`config.mk`:
```
export PLATFORM = asap7
export DESIGN_NAME = trap_ctrl
export DESIGN_NICKNAME = d
export VERILOG_FILES = /design/src/rtl/trap_ctrl_pkg.sv /design/src/rtl/trap_ctrl_prio_enc.sv /design/src/rtl/trap_ctrl.sv
export SDC_FILE = /design/constraint.sdc
export NUM_CORES = 1
export LEC_CHECK = 0
export ABC_AREA = 1
export BUFFER_PORTS_ARGS = -buffer_cell BUFx4_ASAP7_75t_R
export CELL_PAD_IN_SITES_DETAIL_PLACEMENT = 2
export CELL_PAD_IN_SITES_GLOBAL_PLACEMENT = 2
export CORE_MARGIN = 1
export CORE_UTILIZATION = 30
export CORNER = WC
export CTS_CLUSTER_DIAMETER = 50
export DETAILED_ROUTE_END_ITERATION = 12
export HOLD_SLACK_MARGIN = 10.0
export MAX_ROUTING_LAYER = M5
export PLACE_DENSITY_LB_ADDON = 0.05
export SETUP_SLACK_MARGIN = 20.0
export SLEW_MARGIN = 20
export SYNTH_ARGS = -nofsm -noshare
export SYNTH_HDL_FRONTEND = slang
export SYNTH_HIERARCHICAL = 1
export SYNTH_MINIMUM_KEEP_SIZE = 0
export SYNTH_SLANG_ARGS = --single-unit
```
`constraint.sdc`:
```
# times in ps, capacitances in fF
create_clock -name clock -period 1500 [get_ports clock]
set_clock_uncertainty 15 [all_clocks]
set_input_delay 75 -clock clock [delete_from_list [all_inputs] [get_ports clock]]
set_output_delay 75 -clock clock [all_outputs]
set_load 5 [all_outputs]
```
`src/rtl/trap_ctrl_pkg.sv`:
```
`default_nettype none
// +----------------------------------------------------------------------------+
// | Package : trap_ctrl_pkg                                                    |
// | Purpose : Shared definitions for the M-mode trap controller: cause codes,  |
// |           mstatus bit positions, exception priority order, FSM encodings.  |
// | Rev     : 1.0  initial release                                             |
// +----------------------------------------------------------------------------+
package trap_ctrl_pkg;

  // Width of the cause code (holds any bit index of a 64-bit mip).
  localparam int CAUSE_W = 6;

  // Synchronous exception cause codes
  localparam int EXC_INST_MISALIGNED  = 0;
  localparam int EXC_INST_FAULT       = 1;
  localparam int EXC_ILLEGAL_INST     = 2;
  localparam int EXC_BREAKPOINT       = 3;
  localparam int EXC_LOAD_MISALIGNED  = 4;
  localparam int EXC_LOAD_FAULT       = 5;
  localparam int EXC_STORE_MISALIGNED = 6;
  localparam int EXC_STORE_FAULT      = 7;
  localparam int EXC_ECALL_U          = 8;
  localparam int EXC_ECALL_S          = 9;
  localparam int EXC_ECALL_M          = 11;
  localparam int EXC_INST_PAGE        = 12;
  localparam int EXC_LOAD_PAGE        = 13;
  localparam int EXC_STORE_PAGE       = 15;

  // Interrupt cause codes (also mip/mie bit positions)
  localparam int IRQ_MSI        = 3;
  localparam int IRQ_MTI        = 7;
  localparam int IRQ_MEI        = 11;
  localparam int IRQ_LOCAL_BASE = 16;

  // mstatus bit positions
  localparam int MSTATUS_MIE    = 3;
  localparam int MSTATUS_MPIE   = 7;
  localparam int MSTATUS_MPP_LO = 11;
  localparam int MSTATUS_MPP_HI = 12;

  // Exception priority, highest first; unlisted bits follow lowest-first.
  localparam int EXC_PRIO_N = 14;
  localparam int EXC_PRIO [0:EXC_PRIO_N-1] = '{
    EXC_INST_PAGE, EXC_INST_FAULT, EXC_INST_MISALIGNED, EXC_ILLEGAL_INST,
    EXC_BREAKPOINT, EXC_ECALL_U, EXC_ECALL_S, EXC_ECALL_M,
    EXC_STORE_MISALIGNED, EXC_LOAD_MISALIGNED, EXC_STORE_PAGE,
    EXC_LOAD_PAGE, EXC_STORE_FAULT, EXC_LOAD_FAULT
  };

  typedef enum logic [2:0] {
    ST_IDLE    = 3'd0,
    ST_FLUSH   = 3'd1,
    ST_WRITE   = 3'd2,
    ST_MRET_WR = 3'd3,
    ST_REDIR   = 3'd4
  } trap_state_e;

  typedef enum logic [1:0] {
    KIND_EXC  = 2'd0,
    KIND_IRQ  = 2'd1,
    KIND_MRET = 2'd2
  } trap_kind_e;

  function automatic logic exc_in_prio_list(input int c);
    logic hit;
    hit = 1'b0;
    for (int k = 0; k < EXC_PRIO_N; k++) begin
      if (EXC_PRIO[k] == c) hit = 1'b1;
    end
    return hit;
  endfunction

endpackage
`default_nettype wire

```
`src/rtl/trap_ctrl_prio_enc.sv`:
```
`default_nettype none
// +----------------------------------------------------------------------------+
// | Module  : trap_prio_enc                                                    |
// | Purpose : Combinational priority selection of the interrupt cause and the  |
// |           synchronous exception cause at the commit point.                 |
// | Ports   : irq_pend  (in)  enabled pending interrupts (mip & mie)           |
// |           excp      (in)  exception bits of the committing instruction     |
// |           irq_valid/irq_cause (out) any interrupt / winning cause          |
// |           exc_valid/exc_cause (out) any exception / winning cause          |
// | Rev     : 1.0  initial release                                             |
// +----------------------------------------------------------------------------+
module trap_prio_enc import trap_ctrl_pkg::*; #(
  parameter int XLEN   = 64,
  parameter int EXCP_W = 16,
  parameter int NLOCAL = 4
) (
  input  logic [XLEN-1:0]    irq_pend,
  input  logic [EXCP_W-1:0]  excp,
  output logic               irq_valid,
  output logic [CAUSE_W-1:0] irq_cause,
  output logic               exc_valid,
  output logic [CAUSE_W-1:0] exc_cause
);

  // Each stage overwrites the previous one, so the last assignment that hits
  // is the highest priority: scan from lowest priority upward.
  always_comb begin
    irq_valid = |irq_pend;
    irq_cause = '0;
    // Non-standard pending bits: lowest index wins, only if nothing below hits.
    for (int i = XLEN - 1; i >= 0; i--) begin
      if (irq_pend[i]) irq_cause = CAUSE_W'(i);
    end
    for (int i = NLOCAL - 1; i >= 0; i--) begin
      if (irq_pend[IRQ_LOCAL_BASE + i]) irq_cause = CAUSE_W'(IRQ_LOCAL_BASE + i);
    end
    if (irq_pend[IRQ_MTI]) irq_cause = CAUSE_W'(IRQ_MTI);
    if (irq_pend[IRQ_MSI]) irq_cause = CAUSE_W'(IRQ_MSI);
    if (irq_pend[IRQ_MEI]) irq_cause = CAUSE_W'(IRQ_MEI);
  end

  always_comb begin
    exc_valid = |excp;
    exc_cause = '0;
    for (int i = EXCP_W - 1; i >= 0; i--) begin
      if (excp[i] && !exc_in_prio_list(i)) exc_cause = CAUSE_W'(i);
    end
    for (int k = EXC_PRIO_N - 1; k >= 0; k--) begin
      if (EXC_PRIO[k] < EXCP_W) begin
        if (excp[EXC_PRIO[k]]) exc_cause = CAUSE_W'(EXC_PRIO[k]);
      end
    end
  end

endmodule
`default_nettype wire

```
`src/rtl/trap_ctrl.sv`:
```
`default_nettype none
// +----------------------------------------------------------------------------+
// | Module  : trap_ctrl                                                        |
// | Purpose : Sequential M-mode trap controller at the commit point. Accepts   |
// |           an interrupt, exception or mret, then runs flush -> CSR write -> |
// |           redirect with the pipeline. Supports vectored mtvec.             |
// | Ports   : commit_*        (in)  committing instruction info                |
// |           mem_addr        (in)  faulting load/store address                |
// |           *_rd            (in)  CSR read data                              |
// |           commit_kill     (out) suppress this commit (comb.)               |
// |           trap_busy       (out) sequence in progress                       |
// |           flush_req/ack         pipeline drain handshake                   |
// |           csr_wr_en, mstatus_wr_en, *_wd (out) CSR write pulses/data       |
// |           redirect_valid/pc (out) fetch redirect pulse and target          |
// | Rev     : 1.0  initial release                                             |
// +----------------------------------------------------------------------------+
module trap_ctrl import trap_ctrl_pkg::*; #(
  parameter int XLEN   = 64,
  parameter int EXCP_W = 16,
  parameter int NLOCAL = 4
) (
  input  logic              clock,
  input  logic              reset_n,
  input  logic              commit_valid,
  input  logic [EXCP_W-1:0] commit_excp,
  input  logic              commit_is_mret,
  input  logic [XLEN-1:0]   commit_pc,
  input  logic [31:0]       commit_inst,
  input  logic [XLEN-1:0]   mem_addr,
  input  logic [XLEN-1:0]   mstatus_rd,
  input  logic [XLEN-1:0]   mie_rd,
  input  logic [XLEN-1:0]   mip_rd,
  input  logic [XLEN-1:0]   mtvec_rd,
  input  logic [XLEN-1:0]   mepc_rd,
  output logic              commit_kill,
  output logic              trap_busy,
  output logic              flush_req,
  input  logic              flush_ack,
  output logic              csr_wr_en,
  output logic              mstatus_wr_en,
  output logic [XLEN-1:0]   mcause_wd,
  output logic [XLEN-1:0]   mepc_wd,
  output logic [XLEN-1:0]   mtval_wd,
  output logic [XLEN-1:0]   mstatus_wd,
  output logic              redirect_valid,
  output logic [XLEN-1:0]   redirect_pc
);

  trap_state_e        state;
  trap_kind_e         kind;
  logic [CAUSE_W-1:0] cause;
  logic [XLEN-1:0]    epc;
  logic [XLEN-1:0]    tval;

  logic               irq_valid, exc_valid, take_irq, accept;
  logic [CAUSE_W-1:0] irq_cause, exc_cause;
  trap_kind_e         acc_kind;
  logic [CAUSE_W-1:0] acc_cause;
  logic [XLEN-1:0]    acc_tval;
  logic [XLEN-1:0]    mcause_val, ms_trap, ms_mret, tvec_base, redir_target;

  trap_prio_enc #(
    .XLEN   (XLEN),
    .EXCP_W (EXCP_W),
    .NLOCAL (NLOCAL)
  ) u_prio_enc (
    .irq_pend  (mip_rd & mie_rd),
    .excp      (commit_excp),
    .irq_valid (irq_valid),
    .irq_cause (irq_cause),
    .exc_valid (exc_valid),
    .exc_cause (exc_cause)
  );

  assign take_irq    = irq_valid && mstatus_rd[MSTATUS_MIE];
  assign accept      = (state == ST_IDLE) && commit_valid &&
                       (take_irq || exc_valid || commit_is_mret);
  // Reset gating keeps the kill low while reset is asserted.
  assign commit_kill = reset_n && accept;
  assign trap_busy   = (state != ST_IDLE);

  // What gets latched on accept: kind, cause and the trap value.
  always_comb begin
    acc_kind  = KIND_MRET;
    acc_cause = '0;
    acc_tval  = '0;
    if (take_irq) begin
      acc_kind  = KIND_IRQ;
      acc_cause = irq_cause;
    end else if (exc_valid) begin
      acc_kind  = KIND_EXC;
      acc_cause = exc_cause;
      case (exc_cause)
        CAUSE_W'(EXC_INST_MISALIGNED), CAUSE_W'(EXC_INST_FAULT),
        CAUSE_W'(EXC_BREAKPOINT),      CAUSE_W'(EXC_INST_PAGE):
          acc_tval = commit_pc;
        CAUSE_W'(EXC_ILLEGAL_INST):
          acc_tval = XLEN'(commit_inst);
        CAUSE_W'(EXC_LOAD_MISALIGNED), CAUSE_W'(EXC_LOAD_FAULT),
        CAUSE_W'(EXC_STORE_MISALIGNED), CAUSE_W'(EXC_STORE_FAULT),
        CAUSE_W'(EXC_LOAD_PAGE),       CAUSE_W'(EXC_STORE_PAGE):
          acc_tval = mem_addr;
        default:
          acc_tval = '0;
      endcase
    end
  end

  always_ff @(posedge clock or negedge reset_n) begin
    if (!reset_n) begin
      state          <= ST_IDLE;
      kind           <= KIND_EXC;
      cause          <= '0;
      epc            <= '0;
      tval           <= '0;
      flush_req      <= 1'b0;
      csr_wr_en      <= 1'b0;
      mstatus_wr_en  <= 1'b0;
      redirect_valid <= 1'b0;
    end else begin
      csr_wr_en      <= 1'b0;
      mstatus_wr_en  <= 1'b0;
      redirect_valid <= 1'b0;
      case (state)
        ST_IDLE: begin
          if (accept) begin
            kind      <= acc_kind;
            cause     <= acc_cause;
            epc       <= {commit_pc[XLEN-1:1], 1'b0};
            tval      <= acc_tval;
            flush_req <= 1'b1;
            state     <= ST_FLUSH;
          end
        end
        ST_FLUSH: begin
          if (flush_ack) begin
            flush_req <= 1'b0;
            if (kind == KIND_MRET) begin
              mstatus_wr_en <= 1'b1;
              state         <= ST_MRET_WR;
            end else begin
              csr_wr_en <= 1'b1;
              state     <= ST_WRITE;
            end
          end
        end
        ST_WRITE, ST_MRET_WR: begin
          redirect_valid <= 1'b1;
          state          <= ST_REDIR;
        end
        ST_REDIR: state <= ST_IDLE;
        default: begin
          flush_req <= 1'b0;
          state     <= ST_IDLE;
        end
      endcase
    end
  end

  always_comb begin
    mcause_val                 = '0;
    mcause_val[CAUSE_W-1:0]    = cause;
    mcause_val[XLEN-1]         = (kind == KIND_IRQ);

    ms_trap                    = mstatus_rd;
    ms_trap[MSTATUS_MPIE]      = mstatus_rd[MSTATUS_MIE];
    ms_trap[MSTATUS_MIE]       = 1'b0;
    ms_trap[MSTATUS_MPP_HI:MSTATUS_MPP_LO] = 2'b11;

    ms_mret                    = mstatus_rd;
    ms_mret[MSTATUS_MIE]       = mstatus_rd[MSTATUS_MPIE];
    ms_mret[MSTATUS_MPIE]      = 1'b1;
    ms_mret[MSTATUS_MPP_HI:MSTATUS_MPP_LO] = 2'b11;

    // Modes 2/3 fall back to direct; only mode 1 vectors, and only interrupts.
    tvec_base = {mtvec_rd[XLEN-1:2], 2'b00};
    if (kind == KIND_MRET)
      redir_target = mepc_rd;
    else if (kind == KIND_IRQ && mtvec_rd[1:0] == 2'b01)
      redir_target = tvec_base + (XLEN'(cause) << 2);
    else
      redir_target = tvec_base;
  end

  // Write data and target are only driven alongside their strobes.
  assign mcause_wd   = csr_wr_en ? mcause_val : '0;
  assign mepc_wd     = csr_wr_en ? epc : '0;
  assign mtval_wd    = csr_wr_en ? tval : '0;
  assign mstatus_wd  = csr_wr_en ? ms_trap : (mstatus_wr_en ? ms_mret : '0);
  assign redirect_pc = redirect_valid ? redir_target : '0;

endmodule
`default_nettype wire

```
==> results of run 1 <==
[metrics by stage]
step | area, µm² | hold WS [ps] | instances | setup slack [ps]
detailed placement | 285 | 71.0 | 2717 | 468
global placement | 284 | 69.3 | 2715 | 481
finish | 308 | 15.0 | 2945 | 553
floorplan | 209 | 31.8 | 1851 | 747
global route | 308 | 10.5 | 2945 | 525
CTS | 305 | 10.3 | 2936 | 569
[cell type report]
type | count | area [µm²]
fill | 4604 | 354
multi-input combinational | 1222 | 129
timing repair buffer | 982 | 96.3
sequential | 142 | 53.8
tie | 202 | 8.84
tap | 238 | 6.94
clock buffer | 21 | 5.96
inverter | 127 | 5.88
clock inverter | 11 | 0.991
[routing by layer]
metal  share of wire  wire length [µm]  track usage
M2              0.36              3280        0.288
M5             0.057               516       0.0392
M3              0.47              4240        0.276
M4              0.12              1070       0.0652
M6                 0                 0            -
M7                 0                 0            -
[state kept, by name (all words and copies together), names as in the netlist]
| register | count |
|---|---|
| cause | 6 |
| csr_wr_en | 1 |
| epc | 63 |
| flush_req | 1 |
| kind | 2 |
| mstatus_wr_en | 1 |
| redirect_valid | 1 |
| state | 3 |
| tval | 64 |
[cells in the final DEF, fill, tap and decap left out, types with 6 or more instances in the layout]
master | synthesis | layout
OAI21x1 | 60 | 60
AOI21x1 | 80 | 80
OAI22x1 | 64 | 64
BUFx2 | 142 | 194
INVx2 | 15 | 15
XOR2x2 | 28 | 28
OA21x2 | 63 | 63
AO22x1 | 12 | 12
AOI22x1 | 33 | 33
AND2x2 | 194 | 194
NAND3x1 | 19 | 19
INVx1 | 111 | 109
AO21x1 | 98 | 98
AND4x1 | 24 | 24
OR3x1 | 21 | 21
OR2x2 | 11 | 11
AOI221x1 | 20 | 20
AND3x1 | 89 | 89
DFFASRHQNx1 | 142 | 142
NOR2x1 | 265 | 265
AO32x1 | 12 | 12
TIELOx1 | 2 | 60
BUFx4 | 0 | 765
BUFx5 | 1 | 7
NAND2x1 | 72 | 72
TIEHIx1 | 1 | 142
INVx3 | 1 | 6
NOR2x2 | 6 | 6
BUFx16f | 0 | 22
XNOR2x2 | 12 | 12
[worst register-to-register path: stages (launching register included)]
cell and delay (ps):
DFFASRHQNx1 110, AND3x1 64, AND2x2 108, BUFx5 148
BUFx5 164, NOR2x1 77, AO21x1 43
[cells in the mapped netlist (all sizes together), types with 3 or more instances]
master / instances / area (µm²)
OR3: 21 / 1.84
NOR3: 5 / 0.802
BUF: 158 / 11.8
XNOR2: 17 / 2.80
OAI22: 64 / 9.33
AO21: 98 / 8.57
OR4: 5 / 0.510
AOI22: 33 / 4.81
NAND3: 24 / 4.51
OAI21: 60 / 7.00
AO32: 12 / 1.40
AND2: 196 / 17.3
NOR2: 271 / 24.1
OR2: 11 / 0.962
DFFASRHQN: 142 / 53.8
INV: 127 / 5.80
AOI211: 5 / 0.875
AND5: 3 / 0.350
NAND2: 74 / 6.59
OA21: 63 / 6.43
AND4: 24 / 2.45
AOI221: 20 / 4.08
XOR2: 31 / 5.02
AOI21: 80 / 9.33
AO22: 12 / 1.57
AND3: 90 / 7.89
[logic make-up (layout without fill, tap and decap cells)]
kind of cell,Yosys count,after routing,share of synthesized area
DFF,142,142,0.269
buffers and inverters,285,1141,0.0877
other,3,202,0.000655
AOI/OAI and AO/OA,449,449,0.268
adders and majority gates,1,1,0.00102
and+or+nand+nor,724,724,0.335
xor gates and xnor gates,48,48,0.0390
[power by group]
group          internal (µW)  switching, µW  total (µW)
registers                105           23.8         129
clock network           69.2           42.8         112
logic                    139            171         315
[worst max-delay path by stage]
stage / startpoint / endpoint / cells past startpoint
6_report: mip_rd[9] / tval[45]$_DFFE_PN0P_ / 18
3_3_place_gp: mie_rd[9] / epc[49]$_DFFE_PN0P_ / 18
5_1_grt: mip_rd[9] / tval[44]$_DFFE_PN0P_ / 18
2_1_floorplan: mip_rd[63] / cause[0]$_DFFE_PN0P_ / 33
3_5_place_dp: mip_rd[54] / epc[37]$_DFFE_PN0P_ / 18
4_1_cts: mip_rd[9] / tval[43]$_DFFE_PN0P_ / 18
==> flow_summary.json, run 1 <==
{
  "htree_levels": 4,
  "yosys_warnings": 33,
  "cp.buffers_inverters": 7,
  "power_uw": 556,
  "num_antenna_cells": 0,
  "dpl.hpwl_um": 7330,
  "cp.required_ps": 1558,
  "worstMarginPinSlew_ps": 236,
  "grt_max_degree": 70,
  "cts_tree": "built",
  "ios": 827,
  "synth_seq_cells": 142,
  "crit_chain": "BUFx4 > AND2x2 > NOR2x1 > AND2x2 > INVx1 > OR3x1 > INVx1 > AND5x1 > NAND2x1 > NAND2x1 > AND2x2 > INVx1 > OA21x2 > AND2x2 > BUFx5 > BUFx5 > OAI22x1 > BUFx2",
  "vdd_drop_max_mv": 0.988,
  "crit_arrival_ps": 1005,
  "wl_um": 9110,
  "globalRouteOverflowTotal": 0,
  "worst-r2r-setup-slack_ps": 762,
  "synth_seq_area_share": 0.269,
  "drt_iter0_drc": 330,
  "dr_total_vias": 20210,
  "cts_setup_buffers": 0,
  "p_leak_uw": 4.18,
  "grt_pass1_vias": 19924,
  "portBuffers": 766,
  "ant_nets": 0,
  "status": "finished, final reports clean",
  "nNetsFinal": 3196,
  "synth_async_sr_flop_share": 1.00,
  "drive_gt1_frac": 0.502,
  "die-area_um2": 775,
  "hold_violations": 0,
  "final_util": 0.465,
  "finalSetupViolations": 0,
  "hold_end": "epc[48]$_DFFE_PN0P_",
  "path_common_cell": "AND2x2",
  "cts_buffers": 17,
  "rr_endpoint": "epc[45]$_DFFE_PN0P_",
  "first_pass_iters": 4,
  "maxCapViolations": 0,
  "critPathMaxStageDelay_ps": 135,
  "end_kind": "flip-flop",
  "synth.distinct_cells": 41,
  "max_slew_margin": 0.262,
  "power_density_nw_per_um2": 1810,
  "syn_area_um2": 200,
  "worst_r2r_path_depth": 6,
  "fmax_mhz": 1060,
  "row_count": 95,
  "grt_pass1_wl_um": 12800,
  "final.setup.tns_ps": 0,
  "clkTransAtPathRegs_ps": 22,
  "fin_crit_ps": 947,
  "cp_max_fo": 67,
  "clkLatencyLatePin_ps": 113,
  "syn_avg_cell_area_um2": 0.121,
  "place_congestion": 0.672,
  "core_region_area_um2": 662,
  "via_per_inst": 6.86,
  "drc": 0,
  "clockRootBuffer": "BUFx8",
  "hold_class": "input pin to flip-flop",
  "ctsLongestPathBuffers": 2,
  "fp.dieH_um": 27.8,
  "crit_family": "simple AND/OR/NAND/NOR gates",
  "post_drt_wl_per_cell_um": 3.09,
  "synth_flop_cell": "DFFASRHQNx1",
  "area_growth_pct": 53.5,
  "grt_util_all_layers": 0.178,
  "worst_path_max_delay_cell": "BUFx5",
  "cts.sink_count": 142,
  "worstReg2RegStart": "state[1]$_DFFE_PN0P_",
  "fin_crit_sh": 0.632,
  "initial_core_util": 0.303,
  "rsz0062_at_grt": "no",
  "die_w_um": 27.8,
  "crit_path_start_kind": "input pin",
  "hp-start": "commit_pc[48]",
  "slew_violations": 0,
  "hold_depth": 3,
  "syn-instance-count": 1652,
  "crit_type": "input pin to flip-flop",
  "hold_buffers": 187
}
Note: power is estimated with default switching activity, not from simulation.
==> run 2: changes to the inputs <==
--- a/config.mk
+++ b/config.mk
@@ -10,7 +10,7 @@
 export CELL_PAD_IN_SITES_DETAIL_PLACEMENT = 2
 export CELL_PAD_IN_SITES_GLOBAL_PLACEMENT = 2
 export CORE_MARGIN = 1
-export CORE_UTILIZATION = 30
+export CORE_UTILIZATION = 25
 export CORNER = WC
 export CTS_CLUSTER_DIAMETER = 50
 export DETAILED_ROUTE_END_ITERATION = 12
==> constraint.sdc (replaced) <==
# times in ps, capacitances in fF
create_clock -name clock -period 870 [get_ports clock]
set_clock_uncertainty 15 [all_clocks]
set_input_delay 43.5 -clock clock [delete_from_list [all_inputs] [get_ports clock]]
set_output_delay 43.5 -clock clock [all_outputs]
set_load 5 [all_outputs]
==> run 2 against run 1 <==
Power is 78% higher; cell area is 5.5% higher; via count is 3.2% higher; register-to-register slack worse by 420 ps.
==> flow_summary.json, run 2 (synthesis results as in run 1) <==
{
  "status": "finished, final reports clean",
  "critPathMaxStageDelay_ps": 134,
  "globalRouteOverflowTotal": 0,
  "ios": 827,
  "wl_um": 9310,
  "ant_nets": 0,
  "cp_max_fo": 10,
  "grt_util_all_layers": 0.155,
  "die_w_um": 30.3,
  "combPwrFrac": 0.580,
  "grt_pass1_wl_um": 13400,
  "cts_tree": "built",
  "crit_arrival_ps": 724,
  "final.setup.tns_ps": 0,
  "power_density_nw_per_um2": 3050,
  "initial_core_util": 0.253,
  "drive_gt1_frac": 0.542,
  "place_congestion": 0.652,
  "cts.sink_count": 142,
  "num_antenna_cells": 0,
  "top_register": "tval",
  "htree_levels": 4,
  "finalSetupViolations": 0,
  "hold_class": "input pin to flip-flop",
  "cts_buffers": 17,
  "row_count": 104,
  "cts_setup_buffers": 0,
  "crit_path_start_kind": "flip-flop",
  "die-area_um2": 919,
  "fin_crit_sh": 0.899,
  "pwr-share-clk": 0.196,
  "portBuffers": 766,
  "first_pass_iters": 4,
  "p_leak_uw": 4.43,
  "final_common_cell": "BUFx4",
  "via_per_inst": 6.51,
  "place_worst_setup_slack_ps": 64.1,
  "clkTransAtPathRegs_ps": 20,
  "end_kind": "primary output",
  "drt_iter0_drc": 265,
  "p_int_uw": 567,
  "clockRootBuffer": "BUFx8",
  "wl_m3_um": 4330,
  "drc": 0,
  "vdd_drop_max_mv": 1.61,
  "fmax_mhz": 1280,
  "cp.required_ps": 812,
  "path_common_cell": "AOI21x1",
  "maxCapViolations": 0,
  "grt_max_degree": 67,
  "max_slew_margin": 0.155,
  "post_drt_wl_per_cell_um": 2.91,
  "fillerInstances": 5253,
  "worstMarginPinSlew_ps": 270,
  "crit_type": "flip-flop to primary output",
  "core_region_area_um2": 793,
  "area_growth_pct": 62.0,
  "crit_chain": "INVx1 > AND3x1 > AOI21x1 > AOI21x1 > AND3x1 > AND2x4 > XNOR2x1 > AOI21x1 > BUFx4",
  "clkLatencyLatePin_ps": 115,
  "multi_input_area_um2": 129,
  "hold_ws_ps": 12.4,
  "p_sw_frac": 0.423,
  "worst_path_max_delay_cell": "DFFASRHQNx1",
  "final_util": 0.409,
  "slew_violations": 0,
  "dr_total_vias": 20848,
  "grt_pass1_vias": 21086,
  "ctsLongestPathBuffers": 2,
  "dr_wl_m4_um": 1090,
  "largest_reg_flops": 64,
  "switchingPower_uw": 418,
  "seq_area_um2": 53.8,
  "fin_crit_ps": 782,
  "hold_violations": 0,
  "rsz0062_at_grt": "no",
  "final_cell_mix": "BUFx4, BUFx2, NOR2x1",
  "dpl.hpwl_um": 7410,
  "fp.dieH_um": 30.3,
  "wl_m2_um": 3410,
  "setup_ws_ps": 87.5,
  "top_regs": "tval: 64 flops, epc: 63 flops, cause: 6 flops",
  "nNetsFinal": 3432,
  "seqPwrFrac": 0.224
}
## run 2: cell types whose count changed in the layout (fill, tap and decap cells not counted), sizes merged
cell,previous run,this run
BUF,1003,1239
## run 2: metal layers
metal / share of wire / GRT usage / vias up
M1: - / - / 7854
M7: 0 / - / -
M2: 0.37 / 0.243 / 11288
M6: 0 / - / 0
M4: 0.12 / 0.0672 / 416
M3: 0.47 / 0.239 / 1290
M5: 0.052 / 0.0361 / 0
## run 2: layout make-up
type	instances	area share
multi-input cells	1222	0.397
repair buffers	1218	0.347
flip-flops and latches	142	0.166
tie cells	202	0.0272
well taps	261	0.0234
clock buffers	21	0.0184
inverters	127	0.0181
clock inverters	11	0.00305
## run 2: final timing paths
check / start / end / slack [ps] / cells past startpoint
hold / removal: commit_pc[42] / epc[42]$_DFFE_PN0P_ / 12 / 4
setup / recovery: cause[5]$_DFFE_PN0P_ / redirect_pc[19] / 88 / 9
max in group asynchronous: reset_n / tval[48]$_DFFE_PN0P_ / 673 / 7
setup reg to reg: state[1]$_DFFE_PN0P_ / epc[48]$_DFFE_PN0P_ / 338 / 6
min in group asynchronous: reset_n / epc[21]$_DFFE_PN0P_ / 14 / 5
hold reg to reg: tval[55]$_DFFE_PN0P_ / tval[55]$_DFFE_PN0P_ / 70 / 1
## run 2: metrics by stage
| step | area [µm²] | cells | total power (µW) |
|---|---|---|---|
| final | 325 | 3204 | 990 |
| after global routing | 325 | 3204 | 1030 |
| after CTS | 323 | 3195 | 990 |
| after detailed placement | 286 | 2745 | 745 |
| after global placement | 286 | 2745 | 741 |
| after floorplan | 209 | 1851 | 583 |
## run 2: critical path: cells and delay by family, from the launching register on
kind | cells | cell delay (ps)
DFF | 1 | 134
AOI/OAI and AO/OA | 3 | 158
and+or+nand+nor | 3 | 172
buffers and inverters | 2 | 106
xor gates and xnor gates | 1 | 34
## run 2: timing repair
| item | CTS | global route |
|---|---|---|
| endpoints found under the hold margin | 163 | 21 |
| hold buffers | 418 | 3 |
| gates resized for setup | 0 | 0 |
## run 2: power by group through the flow
stage	Sequential, µW	Clock (µW)	Combinational [µW]
floorplan	218	0	365
global placement	222	0	519
detailed placement	223	0	522
CTS	221	197	572
global route	224	203	600
finish	222	194	574
==> run 3: changes to the inputs <==
--- a/config.mk
+++ b/config.mk
@@ -9,14 +9,14 @@
 export BUFFER_PORTS_ARGS = -buffer_cell BUFx4_ASAP7_75t_R
 export CELL_PAD_IN_SITES_DETAIL_PLACEMENT = 2
 export CELL_PAD_IN_SITES_GLOBAL_PLACEMENT = 2
-export CORE_MARGIN = 1
-export CORE_UTILIZATION = 25
+export CORE_UTILIZATION = 30
 export CORNER = WC
 export CTS_CLUSTER_DIAMETER = 50
 export DETAILED_ROUTE_END_ITERATION = 12
 export HOLD_SLACK_MARGIN = 10.0
 export MAX_ROUTING_LAYER = M5
 export PLACE_DENSITY_LB_ADDON = 0.05
+export REMOVE_ABC_BUFFERS = 1
 export SETUP_SLACK_MARGIN = 20.0
 export SLEW_MARGIN = 20
 export SYNTH_ARGS = -nofsm -noshare
==> constraint.sdc (replaced) <==
# times in ps, capacitances in fF
create_clock -name clock -period 1010 [get_ports clock]
set_clock_uncertainty 15 [all_clocks]
set_input_delay 50.5 -clock clock [delete_from_list [all_inputs] [get_ports clock]]
set_output_delay 50.5 -clock clock [all_outputs]
set_load 5 [all_outputs]
==> run 3 against run 2 <==
Power decreased by 14%; cell area decreased by 1.2%; hold slack improved by 4.6 ps; non-clock buffer count decreased by 62; clock-buffer cell count increased by 5; via count increased by 1.4%; first-iteration DRC count increased by 33%; combinational power decreased by 16%; critical path depth increased by 1; final cell count decreased by 2.7%; critical endpoint is now redirect_pc[48]; largest cell class unchanged; largest power group unchanged; highest routed layer unchanged.
==> flow_summary.json, run 3 (synthesis results as in run 1) <==
{
  "ant_nets": 0,
  "die-area_um2": 775,
  "dr_total_vias": 21142,
  "die_w_um": 27.8,
  "final.setup.tns_ps": 0,
  "clockRootBuffer": "BUFx8",
  "wl_m3_um": 4730,
  "fp.dieH_um": 27.8,
  "final_area_um2": 321,
  "setup_ws_ps": 234,
  "fillerInstances": 4728,
  "clkLatencyLatePin_ps": 114,
  "fin_crit_ps": 776,
  "grt_pass1_vias": 21195,
  "finalSetupViolations": 0,
  "final_cell_mix": "BUFx4, BUFx2, NOR2x1",
  "cts_buffers": 17,
  "dpl_cell_area_um2": 285,
  "first_pass_iters": 4,
  "grt_max_degree": 70,
  "end_kind": "primary output",
  "fin_crit_sh": 0.768,
  "globalRouteOverflowTotal": 0,
  "dpl.hpwl_um": 7050,
  "initial_core_util": 0.303,
  "row_count": 95,
  "cts_setup_buffers": 0,
  "drc": 0,
  "clkTransAtPathRegs_ps": 19,
  "crit_arrival_ps": 710,
  "worst-r2r-setup-slack_ps": 496,
  "drt_iter0_drc": 353,
  "hold_violations": 0,
  "drive_gt1_frac": 0.532,
  "ios": 827,
  "cts_tree": "built",
  "top_register": "tval",
  "status": "finished, final reports clean",
  "place_congestion": 0.640,
  "crit_path_start_kind": "flip-flop",
  "grt_util_all_layers": 0.188,
  "ctsLongestPathBuffers": 2,
  "htree_levels": 4,
  "rsz0062_at_grt": "no",
  "max_slew_margin": 0.232,
  "power_density_nw_per_um2": 2650,
  "cts.sink_count": 142,
  "core_region_area_um2": 662,
  "crit_type": "flip-flop to primary output",
  "grt_pass1_wl_um": 13600,
  "fmax_mhz": 1290,
  "vdd_drop_max_mv": 1.67,
  "portBuffers": 766,
  "nNetsFinal": 3370,
  "via_per_inst": 6.78,
  "wl_m2_um": 3230,
  "hold_ws_ps": 17.0,
  "maxCapViolations": 0,
  "cp_max_fo": 8,
  "hold_class": "input pin to flip-flop",
  "final_common_cell": "BUFx4",
  "wl_um": 9710,
  "top_layer": "M5",
  "cp.required_ps": 945,
  "dr_wl_m4_um": 1220,
  "area_growth_pct": 60.1,
  "multi_input_area_um2": 129,
  "power_uw": 851,
  "num_antenna_cells": 0,
  "seq_area_um2": 53.8,
  "largest_reg_flops": 64,
  "slew_violations": 0,
  "top_regs": "tval: 64 flops, epc: 63 flops, cause: 6 flops",
  "place_worst_setup_slack_ps": 197,
  "worstMarginPinSlew_ps": 246,
  "post_drt_wl_per_cell_um": 3.11,
  "p_leak_uw": 4.40
}
[run 3: layout make-up]
type | count | area share
inverters | 127 | 0.0183
repair buffers | 1156 | 0.340
tie cells | 202 | 0.0275
well taps | 238 | 0.0216
clock buffers | 26 | 0.0219
multi-input cells | 1222 | 0.402
clock inverters | 6 | 0.00150
flip-flops and latches | 142 | 0.168
[run 3: worst max-delay path, stage by stage, from the launching register on]
cell	delay, ps
DFFASRHQNx1	132
AND2x4	56
NOR2x2	27
NOR2x2	32
AOI21x1	42
AOI21x1	79
NAND3x2	69
NOR3x1	41
OR2x2	43
AOI21x1	18
BUFx4	48
[run 3: power by group]
part | total, µW | internal [µW] | switching [µW] | leakage, µW
logic | 480 | 214 | 261 | 3.95
clock network | 179 | 117 | 61.9 | 0.158
registers | 192 | 156 | 35.9 | 0.294
[run 3: path summary, 6_finish.rpt]
kind | end | start | cells after the start
max | redirect_pc[48] | cause[5]$_DFFE_PN0P_ | 10
min | tval[53]$_DFFE_PN0P_ | mem_addr[53] | 5
max reg2reg | tval[30]$_DFFE_PN0P_ | state[1]$_DFFE_PN0P_ | 6
min reg2reg | tval[4]$_DFFE_PN0P_ | tval[4]$_DFFE_PN0P_ | 1
max in group asynchronous | epc[17]$_DFFE_PN0P_ | reset_n | 7
min in group asynchronous | tval[16]$_DFFE_PN0P_ | reset_n | 5
[run 3: per-stage QoR]
stage | utilization | instances
after detailed placement | 0.430 | 2718
after global placement | 0.430 | 2718
after CTS | 0.481 | 3110
final | 0.485 | 3119
after floorplan | - | 1693
after global routing | 0.485 | 3119
[run 3: repair_timing]
item                                   4_1_cts  5_1_grt
endpoints found under the hold margin      188        0
hold buffers                               360        0
setup endpoints to repair                    0        0
[run 3: per-layer routing]
metal  vias up  GRT usage
M7           -          -
M4         439     0.0817
M6           0          -
M3        1421      0.304
M2       11552      0.279
M5           0     0.0393
M1        7730          -
